File: src/rtl/anita3_turf_pkg.sv
// Shared TURF buffer-manager types: FSM states, buffer codes and payload layout.
package anita3_turf_pkg;

  localparam int unsigned NBUF          = 4;
  localparam int unsigned BUF_W         = 2;
  localparam int unsigned SRC_W         = 4;
  localparam int unsigned CNT_WIDTH_DEF = 16;

  typedef enum logic [1:0] {
    IDLE    = 2'd0,
    ISSUE   = 2'd1,
    HOLDOFF = 2'd2
  } fsm_state_t;

  typedef enum logic [BUF_W-1:0] {
    BUF_A = 2'd0,
    BUF_B = 2'd1,
    BUF_C = 2'd2,
    BUF_D = 2'd3
  } buf_code_t;

  // Buffer/source pair presented to the event generator with digitize.
  typedef struct packed {
    logic [BUF_W-1:0] buffer;
    logic [SRC_W-1:0] source;
  } dig_info_t;

endpackage

File: src/rtl/anita3_buffer_hold_manager_if.sv
// Trigger/clear/digitize/statistics bundle between trigger logic and the hold manager.
interface anita3_buffer_hold_manager_if #(
  parameter int unsigned CNT_WIDTH = anita3_turf_pkg::CNT_WIDTH_DEF
) ();

  logic                                trig_i;
  logic [anita3_turf_pkg::SRC_W-1:0]   trig_source_i;
  logic                                clear_i;
  logic [anita3_turf_pkg::BUF_W-1:0]   clear_buffer_i;
  logic                                clr_all_i;
  logic                                count_clear_i;
  logic                                digitize_o;
  logic [anita3_turf_pkg::BUF_W-1:0]   digitize_buffer_o;
  logic [anita3_turf_pkg::SRC_W-1:0]   digitize_source_o;
  logic [anita3_turf_pkg::NBUF-1:0]    buffer_status_o;
  logic                                deadtime_o;
  logic [CNT_WIDTH-1:0]                dead_count_o;
  logic [CNT_WIDTH-1:0]                drop_count_o;
  logic                                clear_err_o;

  modport master (
    output trig_i, trig_source_i, clear_i, clear_buffer_i, clr_all_i, count_clear_i,
    input  digitize_o, digitize_buffer_o, digitize_source_o, buffer_status_o,
           deadtime_o, dead_count_o, drop_count_o, clear_err_o
  );

  modport slave (
    input  trig_i, trig_source_i, clear_i, clear_buffer_i, clr_all_i, count_clear_i,
    output digitize_o, digitize_buffer_o, digitize_source_o, buffer_status_o,
           deadtime_o, dead_count_o, drop_count_o, clear_err_o
  );

endinterface

File: src/rtl/anita3_rr_pick4.sv
// Rotated priority encoder: first free (mask bit 0) buffer starting at ptr, wrapping mod 4.
module anita3_rr_pick4 (
  input  logic [3:0] mask,
  input  logic [1:0] ptr,
  output logic       found,
  output logic [1:0] idx
);

  logic [1:0] cand;

  // Scan from the farthest offset down so the nearest free buffer wins.
  always_comb begin
    found = 1'b0;
    idx   = ptr;
    cand  = ptr;
    for (int i = 3; i >= 0; i--) begin
      cand = ptr + 2'(i);
      if (!mask[cand]) begin
        found = 1'b1;
        idx   = cand;
      end
    end
  end

endmodule

File: src/rtl/anita3_buffer_hold_manager.sv
// Allocates the four TURF digitizer buffers to triggers, tracks holds and reports
// deadtime/drop statistics.
module anita3_buffer_hold_manager
  import anita3_turf_pkg::*;
#(
  parameter int unsigned DIG_CYCLES     = 4,
  parameter int unsigned HOLDOFF_CYCLES = 8,
  parameter int unsigned CNT_WIDTH      = CNT_WIDTH_DEF
) (
  input  logic                  clk125_i,
  input  logic                  rst_i,
  anita3_buffer_hold_manager_if.slave bus
);

  localparam int unsigned TMR_MAX = (DIG_CYCLES > HOLDOFF_CYCLES) ? DIG_CYCLES : HOLDOFF_CYCLES;
  localparam int unsigned TMR_W   = $clog2(TMR_MAX + 1);

  fsm_state_t           state, state_nxt;
  logic [TMR_W-1:0]     tmr, tmr_nxt;
  logic [NBUF-1:0]      mask, mask_nxt;
  logic [BUF_W-1:0]     rr, rr_nxt;
  logic                 clear_err, clear_err_nxt;
  logic [CNT_WIDTH-1:0] dead_cnt, dead_cnt_nxt;
  logic [CNT_WIDTH-1:0] drop_cnt, drop_cnt_nxt;
  logic                 digitize, deadtime;
  dig_info_t            dig_info;
  logic                 found, accept, drop;
  logic [BUF_W-1:0]     pick;

  anita3_rr_pick4 u_pick (
    .mask  (mask),
    .ptr   (rr),
    .found (found),
    .idx   (pick)
  );

  // Next-state: FSM timing, allocation, clears, then clr_all override.
  always_comb begin
    state_nxt     = state;
    tmr_nxt       = tmr;
    mask_nxt      = mask;
    rr_nxt        = rr;
    clear_err_nxt = clear_err;
    accept        = 1'b0;
    drop          = 1'b0;

    case (state)
      IDLE: begin
        if (bus.trig_i) begin
          accept = found;
          drop   = !found;
        end
      end
      ISSUE: begin
        drop = bus.trig_i;
        if (tmr == TMR_W'(DIG_CYCLES - 1)) begin
          state_nxt = HOLDOFF;
          tmr_nxt   = '0;
        end else begin
          tmr_nxt = tmr + TMR_W'(1);
        end
      end
      HOLDOFF: begin
        drop = bus.trig_i;
        if (tmr == TMR_W'(HOLDOFF_CYCLES - 1)) begin
          state_nxt = IDLE;
          tmr_nxt   = '0;
        end else begin
          tmr_nxt = tmr + TMR_W'(1);
        end
      end
      default: begin
        state_nxt = IDLE;
        tmr_nxt   = '0;
      end
    endcase

    if (accept) begin
      state_nxt      = ISSUE;
      tmr_nxt        = '0;
      mask_nxt[pick] = 1'b1;
      rr_nxt         = pick + 2'd1;
    end

    // A buffer freed here only becomes allocatable next cycle: pick used the old mask.
    if (bus.clear_i) begin
      if (mask[bus.clear_buffer_i]) mask_nxt[bus.clear_buffer_i] = 1'b0;
      else                          clear_err_nxt                = 1'b1;
    end

    if (bus.clr_all_i) begin
      state_nxt     = IDLE;
      tmr_nxt       = '0;
      mask_nxt      = '0;
      rr_nxt        = BUF_A;
      clear_err_nxt = 1'b0;
      accept        = 1'b0;
      drop          = 1'b0;
    end

    dead_cnt_nxt = dead_cnt;
    drop_cnt_nxt = drop_cnt;
    if (deadtime && !(&dead_cnt)) dead_cnt_nxt = dead_cnt + CNT_WIDTH'(1);
    if (drop && !(&drop_cnt))     drop_cnt_nxt = drop_cnt + CNT_WIDTH'(1);
    if (bus.count_clear_i) begin
      dead_cnt_nxt = '0;
      drop_cnt_nxt = '0;
    end
  end

  always_ff @(posedge clk125_i or posedge rst_i) begin
    if (rst_i) begin
      state     <= IDLE;
      tmr       <= '0;
      mask      <= '0;
      rr        <= BUF_A;
      clear_err <= 1'b0;
      dead_cnt  <= '0;
      drop_cnt  <= '0;
      digitize  <= 1'b0;
      deadtime  <= 1'b0;
      dig_info  <= '0;
    end else begin
      state     <= state_nxt;
      tmr       <= tmr_nxt;
      mask      <= mask_nxt;
      rr        <= rr_nxt;
      clear_err <= clear_err_nxt;
      dead_cnt  <= dead_cnt_nxt;
      drop_cnt  <= drop_cnt_nxt;
      digitize  <= (state_nxt == ISSUE);
      deadtime  <= &mask_nxt;
      if (accept) begin
        dig_info.buffer <= pick;
        dig_info.source <= bus.trig_source_i;
      end
    end
  end

  assign bus.digitize_o        = digitize;
  assign bus.digitize_buffer_o = dig_info.buffer;
  assign bus.digitize_source_o = dig_info.source;
  assign bus.buffer_status_o   = mask;
  assign bus.deadtime_o        = deadtime;
  assign bus.dead_count_o      = dead_cnt;
  assign bus.drop_count_o      = drop_cnt;
  assign bus.clear_err_o       = clear_err;

endmodule

File: src/flat_wrapper.sv
// flat-port wrapper written by rule: the top's interface ports become plain ports
module anita3_buffer_hold_manager_flat import anita3_turf_pkg::*;
#(
  parameter int unsigned DIG_CYCLES     = 4,
  parameter int unsigned HOLDOFF_CYCLES = 8,
  parameter int unsigned CNT_WIDTH      = CNT_WIDTH_DEF
)
  (clk125_i, rst_i, bus_trig_i, bus_trig_source_i, bus_clear_i, bus_clear_buffer_i, bus_clr_all_i, bus_count_clear_i, bus_digitize_o, bus_digitize_buffer_o, bus_digitize_source_o, bus_buffer_status_o, bus_deadtime_o, bus_dead_count_o, bus_drop_count_o, bus_clear_err_o);
  anita3_buffer_hold_manager_if #(.CNT_WIDTH(CNT_WIDTH)) bus_i ();
  input  logic clk125_i;
  input  logic rst_i;
  input wire logic [$bits(bus_i.trig_i)-1:0] bus_trig_i;
  input wire logic [$bits(bus_i.trig_source_i)-1:0] bus_trig_source_i;
  input wire logic [$bits(bus_i.clear_i)-1:0] bus_clear_i;
  input wire logic [$bits(bus_i.clear_buffer_i)-1:0] bus_clear_buffer_i;
  input wire logic [$bits(bus_i.clr_all_i)-1:0] bus_clr_all_i;
  input wire logic [$bits(bus_i.count_clear_i)-1:0] bus_count_clear_i;
  output wire logic [$bits(bus_i.digitize_o)-1:0] bus_digitize_o;
  output wire logic [$bits(bus_i.digitize_buffer_o)-1:0] bus_digitize_buffer_o;
  output wire logic [$bits(bus_i.digitize_source_o)-1:0] bus_digitize_source_o;
  output wire logic [$bits(bus_i.buffer_status_o)-1:0] bus_buffer_status_o;
  output wire logic [$bits(bus_i.deadtime_o)-1:0] bus_deadtime_o;
  output wire logic [$bits(bus_i.dead_count_o)-1:0] bus_dead_count_o;
  output wire logic [$bits(bus_i.drop_count_o)-1:0] bus_drop_count_o;
  output wire logic [$bits(bus_i.clear_err_o)-1:0] bus_clear_err_o;
  assign bus_i.trig_i = bus_trig_i;
  assign bus_i.trig_source_i = bus_trig_source_i;
  assign bus_i.clear_i = bus_clear_i;
  assign bus_i.clear_buffer_i = bus_clear_buffer_i;
  assign bus_i.clr_all_i = bus_clr_all_i;
  assign bus_i.count_clear_i = bus_count_clear_i;
  assign bus_digitize_o = bus_i.digitize_o;
  assign bus_digitize_buffer_o = bus_i.digitize_buffer_o;
  assign bus_digitize_source_o = bus_i.digitize_source_o;
  assign bus_buffer_status_o = bus_i.buffer_status_o;
  assign bus_deadtime_o = bus_i.deadtime_o;
  assign bus_dead_count_o = bus_i.dead_count_o;
  assign bus_drop_count_o = bus_i.drop_count_o;
  assign bus_clear_err_o = bus_i.clear_err_o;
  anita3_buffer_hold_manager #(.DIG_CYCLES(DIG_CYCLES), .HOLDOFF_CYCLES(HOLDOFF_CYCLES), .CNT_WIDTH(CNT_WIDTH)) u_core (.clk125_i(clk125_i), .rst_i(rst_i), .bus(bus_i));
endmodule
File: config.mk
export PLATFORM = asap7
export DESIGN_NAME = anita3_buffer_hold_manager_flat
export DESIGN_NICKNAME = d
export VERILOG_FILES = /design/src/rtl/anita3_turf_pkg.sv /design/src/rtl/anita3_buffer_hold_manager_if.sv /design/src/rtl/anita3_rr_pick4.sv /design/src/rtl/anita3_buffer_hold_manager.sv /design/src/flat_wrapper.sv
export SDC_FILE = /design/constraint.sdc
export NUM_CORES = 1
export LEC_CHECK = 0
export ABC_AREA = 0
export CORE_ASPECT_RATIO = 0.75
export CORE_MARGIN = 1
export CORE_UTILIZATION = 60
export CORNER = WC
export CTS_CLUSTER_DIAMETER = 40
export CTS_CLUSTER_SIZE = 8
export DETAILED_ROUTE_END_ITERATION = 6
export DONT_BUFFER_PORTS = 1
export GPL_TIMING_DRIVEN = 1
export PLACE_DENSITY_LB_ADDON = 0.1
export SLEW_MARGIN = 20
export SYNTH_ARGS = -nofsm -noshare
export SYNTH_HDL_FRONTEND = slang
export SYNTH_SLANG_ARGS = --single-unit
File: constraint.sdc
# times in ps, capacitances in fF
create_clock -name clk125_i -period 1210 [get_ports clk125_i]
set_clock_uncertainty 5 [all_clocks]
set_input_delay 242 -clock clk125_i [delete_from_list [all_inputs] [get_ports clk125_i]]
set_output_delay 242 -clock clk125_i [all_outputs]
set_load 0.5 [all_outputs]
==> qor.csv, run 1 <==
metric,value,unit
hold depth,1,
cts bufs inserted,5,
clock root buffer,BUFx2_ASAP7_75t_R,
via-per-instance ratio,6.91,
total via count in the routed design,2798,
clock tree from TritonCTS,done,
initial standard-cell utilization of the core,62.8,%
Detailed Route WL,722,um
final design instance area without fill,46.2,um2
startpoint of the lowest-slack register-to-register path,u_core.bus.dead_count_o[0],
floorplan die height,9.30,um
Crit Path Max Fanout,6,
total power density per cell area,1240,mW/mm2
peak ir drop on the vdd network,0.000437,V
Max Buffers Root-to-Sink,2,
async set or reset register ratio after synthesis,100,%
nature of the critical path endpoint,flop,
post-cts repair resize count,0,
pin count of the biggest net entering global routing,32,
Finished Core Util,68.1,%
cell depth of the worst setup path,6,
number of synthesized register bits,52,
routability cong.,0.578,
worst-margin pin slew,205,ps
buffers plus inverters on the worst setup path,0,
global-route congestion overflow total,0,
post-synthesis instance area,42.6,um2
Port Buf Inserts,0,
fillers,379,
WL M3,314,um
DRT iter0 DRCs,89,
Floorplan Core Area,67.9,um2
category of cells accounting for the largest share of critical-path delay,simple AND/OR/NAND/NOR gates,
headroom to the max-slew limit,35.9,%
number of antenna diodes,0,
routed length per instance,1.78,um
post-layout worst setup margin,646,ps
run status,"finished, final reports clean",
die outline width,11.7,um
MaxCap Viol Count,0,
Crit Path Class,reg2reg,
number of global-route vias before repair,2541,
M2 wire length,288,um
DP Area,45.5,um2
Required @ worst endpoint,1267,ps
final max-slew violation count,0,
Post-CTS Setup Bufs,0,
Worst Hold Class,reg2reg,
share of final-layout standard cells stronger than drive strength 1,22.7,%
cell count after placement,397,
number of detailed-route iterations in the first pass,4,
clock slew seen by the registers of the worst setup and hold paths,70,ps
count of warnings emitted by yosys,1,
number of unique standard cell types used by synthesis,37,
number of cells on the worst reg-to-reg path,6,
number of hold violations in the final report,0,
sum of net half-perimeters after detailed placement,551,um
fraction of post-synthesis cell area in the top cell type by area,46.3,%
most heavily used metal layer in global routing,M2,
Hold Startpoint,u_core.bus.digitize_buffer_o[0],
element type at the critical path start,flop,
global-route total usage across every layer,8.14,%
H-tree level count,2,
cells after synthesis,306,
top cell types by occurrence after synthesis,"61 x INVx1_ASAP7_75t_R, 52 x DFFASRHQNx1_ASAP7_75t_R, 18 x AND3x1_ASAP7_75t_R, 14 x AND2x2_ASAP7_75t_R",
most used flip-flop cell after synthesis,DFFASRHQNx1_ASAP7_75t_R,
CP peak stage delay,129,ps
# IOs,57,
total M4 wirelength after detailed routing,80,um
"Arr. time, crit path",620,ps
accumulated negative setup slack,0,ps
final standard cell count with taps included and fillers excluded,405,
wire length of the first global-routing pass,1160,um
final-layout worst hold slack,79.6,ps
number of buffers inserted by hold repair at cts,0,
synth top area cells,"DFFASRHQNx1_ASAP7_75t_R 46%, INVx1_ASAP7_75t_R 6.3%, XNOR2x2_ASAP7_75t_R 4.9%",
slowest stage cell on the critical path,DFFASRHQNx1_ASAP7_75t_R,
die footprint,109,um2
proportion of synthesized chip area in sequential cells,46.3,%
area added between synthesis and finish,8.45,%
global-route track usage on M3,14.2,%
crit path time final,564,ps
remaining number of nets flagged by the antenna check after routing,0,
worst setup path startpoint,u_core.bus.dead_count_o[0],
M4 global-route usage,2.62,%
setup repair after global routing missed its margin,no,
"Cell Chain, Critical Path",OR4x2 > OR5x1 > OR3x1 > OR4x1 > OAI21x1 > AND3x2,
number of rows created at floorplan,26,
dominant cell by count in the synthesized netlist,INVx1_ASAP7_75t_R,
Final setup viols,0,
global routing usage on M2,20.7,%
fmax,1770,MHz
worst skew pair latency,87,ps
mean instance size in the synthesized netlist,0.139,um2
DRC violation count after routing,0,
"Period Utilization, post-route",46.6,%
Power Total,0.0575,mW
leakage power total,448,nW
pre-CTS setup slack,655,ps
post-synth top area cell,DFFASRHQNx1_ASAP7_75t_R,
layout net count,364,
clock sinks,52,
worst paths after layout:
| path | slack, ps | to |
|---|---|---|
| setup / recovery | 646 | u_core.bus.dead_count_o[12] |
| hold / removal | 80 | u_core.bus.digitize_buffer_o[0] |
| setup reg to reg | 646 | u_core.bus.dead_count_o[12] |
| hold reg to reg | 80 | u_core.bus.digitize_buffer_o[0] |
| max in group asynchronous | 866 | u_core.bus.dead_count_o[10] |
| min in group asynchronous | 160 | u_core.bus.digitize_buffer_o[1] |
routing by layer:
layer	vias to the layer above	part of all wire [%]
M2	1510	40
M5	0	5.4
M3	192	43
M1	1050	-
M4	46	11
M6	0	0
M7	-	0
worst register-to-register path, stage by stage, from the launching register on:
cell and delay (ps):
DFFASRHQNx1_ASAP7_75t_R 129, OR4x2_ASAP7_75t_R 91, OR5x1_ASAP7_75t_R 104, OR3x1_ASAP7_75t_R 69, OR4x1_ASAP7_75t_R 77, OAI21x1_ASAP7_75t_R 23
AND3x2_ASAP7_75t_R 44
sequential cells by signal (all words and copies together) (netlist names):
register,count
u_core.bus.deadtime_o,1
u_core.bus.digitize_source_o,4
u_core.bus.digitize_buffer_o,2
u_core.rr,2
u_core.bus.buffer_status_o,4
u_core.state,1
u_core.bus.digitize_o,1
u_core.bus.clear_err_o,1
u_core.bus.drop_count_o,16
u_core.bus.dead_count_o,16
u_core.tmr,4
report_power, final:
part,switching (mW),total [mW],internal (mW)
Combinational,0.00614,0.0106,0.00413
Clock,0.0126,0.0194,0.00676
Sequential,0.00138,0.0275,0.0260
Total,0.0201,0.0575,0.0369
cell type report:
cell class | count | area, um2 | area share, %
clock inverter | 2 | 0.160 | 0.347
sequential | 52 | 19.7 | 42.6
tap | 52 | 1.52 | 3.28
clock buffer | 6 | 0.569 | 1.23
inverter | 61 | 2.68 | 5.80
multi-input combinational | 178 | 19.2 | 41.5
timing repair buffer | 2 | 0.146 | 0.315
tie | 52 | 2.27 | 4.92
logic make-up (layout without fill, tap and decap cells):
group / count (synthesis) / in the layout / synth area share [%]
other cells: 1 / 52 / 0.103
xor+xnor: 16 / 16 / 6.06
flops: 52 / 52 / 46.3
simple gates: 104 / 104 / 23.2
compound gates: 56 / 56 / 15.1
buf+inv: 75 / 71 / 8.69
fa+ha+maj: 2 / 2 / 0.616
layout by cell type (no fill, tap or decap), types with 3 or more instances in the layout:
master                   instances
AND2x2_ASAP7_75t_R              14
AND3x1_ASAP7_75t_R              18
AND4x1_ASAP7_75t_R               4
AO21x1_ASAP7_75t_R              11
AO221x1_ASAP7_75t_R              3
AO32x1_ASAP7_75t_R               3
AOI21x1_ASAP7_75t_R              3
BUFx2_ASAP7_75t_R                7
DFFASRHQNx1_ASAP7_75t_R         52
INVx1_ASAP7_75t_R               60
NAND2x1_ASAP7_75t_R             13
NOR2x1_ASAP7_75t_R               9
OA211x2_ASAP7_75t_R              7
OA21x2_ASAP7_75t_R              12
OAI21x1_ASAP7_75t_R             13
OR2x2_ASAP7_75t_R                7
OR3x1_ASAP7_75t_R               13
OR4x1_ASAP7_75t_R                9
OR5x1_ASAP7_75t_R                5
OR5x2_ASAP7_75t_R                3
TIEHIx1_ASAP7_75t_R             52
XNOR2x2_ASAP7_75t_R             13
(Power assumes the default switching activity.)
==> run 2: changes to the inputs <==
- ABC_AREA: 0 -> 1
- CORE_UTILIZATION: 60 -> 58
- clock period: 1210 -> 510 ps (I/O delays scaled with it)
==> run 2 against run 1 <==
- register-to-register slack lost 670 ps
- the flow now finishes with violations (setup timing)
- utilization grew 3.8 points
- largest cell class is now multi-input gates
- critical path depth is 6 higher
- via count is 42% higher
- final cell count is 48% higher
- clock power rose to 2.7 times the previous value
- worst hold slack got worse by 77 ps
- flip-flop and latch count did not move
- combinational power rose to 19 times the previous value
- sequential share of layout area down 12 points
- first-iteration DRC count down 10%
- setup slack worse by 670 ps
==> qor.csv, run 2 <==
metric,value,unit,change
top cell types by occurrence after synthesis,"73 x INVx1_ASAP7_75t_R, 56 x NAND2x1_ASAP7_75t_R, 52 x DFFASRHQNx1_ASAP7_75t_R, 50 x NOR2x1_ASAP7_75t_R, 39 x OAI21x1_ASAP7_75t_R",,
Crit Path Max Fanout,6,,unchanged
proportion of synthesized chip area in sequential cells,36.0,%,-10 points
Floorplan Core Area,90.5,um2,+33%
MaxCap Viol Count,0,,unchanged
dominant cell by count in the synthesized netlist,INVx1_ASAP7_75t_R,,
Final setup viols,19,,+19
element type at the critical path start,flop,,
worst-margin pin slew,206,ps,+0.730 ps
DP Area,61.1,um2,+34%
number of synthesized register bits,52,,unchanged
remaining number of nets flagged by the antenna check after routing,0,,unchanged
crit path time final,532,ps,-31.9 ps
global-route congestion overflow total,0,,unchanged
DRC violation count after routing,0,,unchanged
Clock power frac,15.2,%,-19 points
final design instance area without fill,65.1,um2,+41%
initial standard-cell utilization of the core,60.5,%,-2.3 points
"most common cell after layout, fill and taps aside",INVx1_ASAP7_75t_R,,
wire length of the first global-routing pass,1730,um,+49%
post-layout worst setup margin,-21.6,ps,-668 ps
Finished Core Util,71.9,%,+3.8 points
switching pwr,0.159,mW,+690%
fraction of post-synthesis cell area in the top cell type by area,36.0,%,-10 points
area added between synthesis and finish,19.0,%,
clock root buffer,BUFx4_ASAP7_75t_R,,
"commonest cells after routing, fill and taps aside","70 x INVx1_ASAP7_75t_R, 52 x DFFASRHQNx1_ASAP7_75t_R, 52 x TIEHIx1_ASAP7_75t_R, 46 x NAND2x1_ASAP7_75t_R, 46 x BUFx2_ASAP7_75t_R",,
count of warnings emitted by yosys,1,,unchanged
worst skew pair latency,88,ps,about the same
Detailed Route WL,1080,um,+50%
routability cong.,0.547,,-5.4%
post-synthesis instance area,54.7,um2,+28%
H-tree level count,2,,unchanged
Port Buf Inserts,0,,unchanged
DRT iter0 DRCs,80,,-10%
total via count in the routed design,3962,,+42%
cells after synthesis,428,,+40%
global-route total usage across every layer,9.66,%,+1.5 points
synth top area cells,"DFFASRHQNx1_ASAP7_75t_R 36%, NAND2x1_ASAP7_75t_R 8.9%, OAI21x1_ASAP7_75t_R 8.3%",,
number of global-route vias before repair,3633,,+43%
via-per-instance ratio,6.59,,-4.6%
final max-slew violation count,0,,unchanged
internal power component,0.179,mW,+380%
number of rows created at floorplan,30,,+15%
clock slew seen by the registers of the worst setup and hold paths,47,ps,-23 ps
Crit Path Class,reg2reg,,
pin count of the biggest net entering global routing,36,,+13%
leakage power total,694,nW,+55%
layout net count,552,,+52%
switching power as a share of total power,47.0,%,+12 points
number of detailed-route iterations in the first pass,3,,-1
number of antenna diodes,0,,unchanged
Worst Hold Class,in2async,,
floorplan die height,10.4,um,+12%
Required @ worst endpoint,558,ps,-708 ps
headroom to the max-slew limit,35.6,%,-0.23 points
# IOs,57,,unchanged
"Arr. time, crit path",580,ps,-40 ps
total power density per cell area,5190,mW/mm2,+320%
async set or reset register ratio after synthesis,100,%,unchanged
"Period Utilization, post-route",104,%,+58 points
die footprint,138,um2,+26%
clock tree from TritonCTS,done,,
share of total power in combinational logic,58.8,%,+40 points
mean instance size in the synthesized netlist,0.128,um2,-8.2%
nature of the critical path endpoint,flop,,
number of hold violations in the final report,0,,unchanged
cts bufs inserted,5,,unchanged
setup repair after global routing missed its margin,yes,,
run status,finished with violations,,
post-synth top area cell,DFFASRHQNx1_ASAP7_75t_R,,
routed length per instance,1.80,um,+0.99%
number of unique standard cell types used by synthesis,31,,-16%
fmax,1880,MHz,+6.0%
violated checks,setup timing,,
clock sinks,52,,unchanged
sequential cell fraction of total power,26.0,%,-22 points
die outline width,13.2,um,+13%
share of final-layout standard cells stronger than drive strength 1,27.2,%,+4.5 points
sum of net half-perimeters after detailed placement,820,um,+49%
peak ir drop on the vdd network,0.00310,V,+610%
Max Buffers Root-to-Sink,2,,unchanged
most used flip-flop cell after synthesis,DFFASRHQNx1_ASAP7_75t_R,,
run 2: final cells by class:
class / instances / area, um2
clock inverter: 3 / 0.525
tie: 52 / 2.27
sequential: 52 / 19.7
clock buffer: 5 / 0.510
fill: 460 / 25.4
multi-input combinational: 285 / 31.3
inverter: 79 / 3.65
timing repair buffer: 65 / 5.37
tap: 60 / 1.75
run 2: final timing paths:
| kind | startpoint | to | slack [ps] | depth (start not counted) |
|---|---|---|---|---|
| worst max-delay path | u_core.rr[0] | u_core.bus.drop_count_o[4] | -22 | 12 |
| worst min-delay path | rst_i | u_core.bus.drop_count_o[10] | 3 | 1 |
| worst max register to register | u_core.rr[0] | u_core.bus.drop_count_o[4] | -22 | 12 |
| worst min register to register | u_core.bus.drop_count_o[11] | u_core.bus.drop_count_o[11] | 76 | 1 |
| max in group asynchronous | rst_i | u_core.bus.digitize_buffer_o[1] | 372 | 2 |
| min in group clk125_i | bus_count_clear_i | u_core.bus.drop_count_o[10] | 6 | 2 |
run 2: critical path: stages, from the launching register on:
cell                     delay (ps)
DFFASRHQNx1_ASAP7_75t_R         131
INVx3_ASAP7_75t_R                50
NOR2x2_ASAP7_75t_R               29
OAI21x1_ASAP7_75t_R              32
AND2x4_ASAP7_75t_R               36
AOI21x1_ASAP7_75t_R              15
AND3x1_ASAP7_75t_R               28
OAI21x1_ASAP7_75t_R              30
INVx2_ASAP7_75t_R                22
OAI21x1_ASAP7_75t_R              25
BUFx6f_ASAP7_75t_R               51
NAND2x2_ASAP7_75t_R              18
AOI21x1_ASAP7_75t_R              21
run 2: repair_timing:
item                                    4_1_cts  5_1_grt
setup buffers                                12       13
resized for setup                            16        6
hold endpoints to repair                     13        0
endpoints found under the setup margin       27       43
pin swaps                                    11       20
cloned                                        1        0
hold buffers                                  2        0
run 2: through the flow:
step | setup slack, ps | hold WS [ps] | setup TNS [ps] | std cells | power [mW]
2_1_floorplan | -23.2 | 73.7 | -258 | 479 | 0.237
3_3_place_gp | -4.21 | 76.8 | -15.5 | 566 | 0.265
3_5_place_dp | -17.8 | 76.2 | -123 | 566 | 0.267
4_1_cts | -16.8 | 1.96 | -160 | 589 | 0.335
5_1_grt | -36.4 | 0.237 | -661 | 601 | 0.352
6_report | -21.6 | 2.69 | -238 | 601 | 0.338
run 2: power groups by stage:
stage,sequential (mW),clock (mW),combinational (mW)
after global routing,0.0886,0.0555,0.208
after floorplan,0.0888,0,0.148
final,0.0880,0.0516,0.199
after CTS,0.0876,0.0526,0.194
after detailed placement,0.0906,0,0.176
after global placement,0.0904,0,0.175
run 2: cell families after synthesis:
| kind of cell | synth area share [%] |
|---|---|
| flip-flops | 36.0 |
| XOR/XNOR | 4.39 |
| AO/OA/AOI/OAI | 21.5 |
| AND/OR/NAND/NOR | 29.3 |
| other | 0.0799 |
| buffers and inverters | 8.71 |
run 2: routing by layer:
layer	GRT usage, %	routed length [um]
M4	3.51	119
M6	0	0
M7	0	0
M3	19.5	526
M2	22.2	403
M5	2.00	34
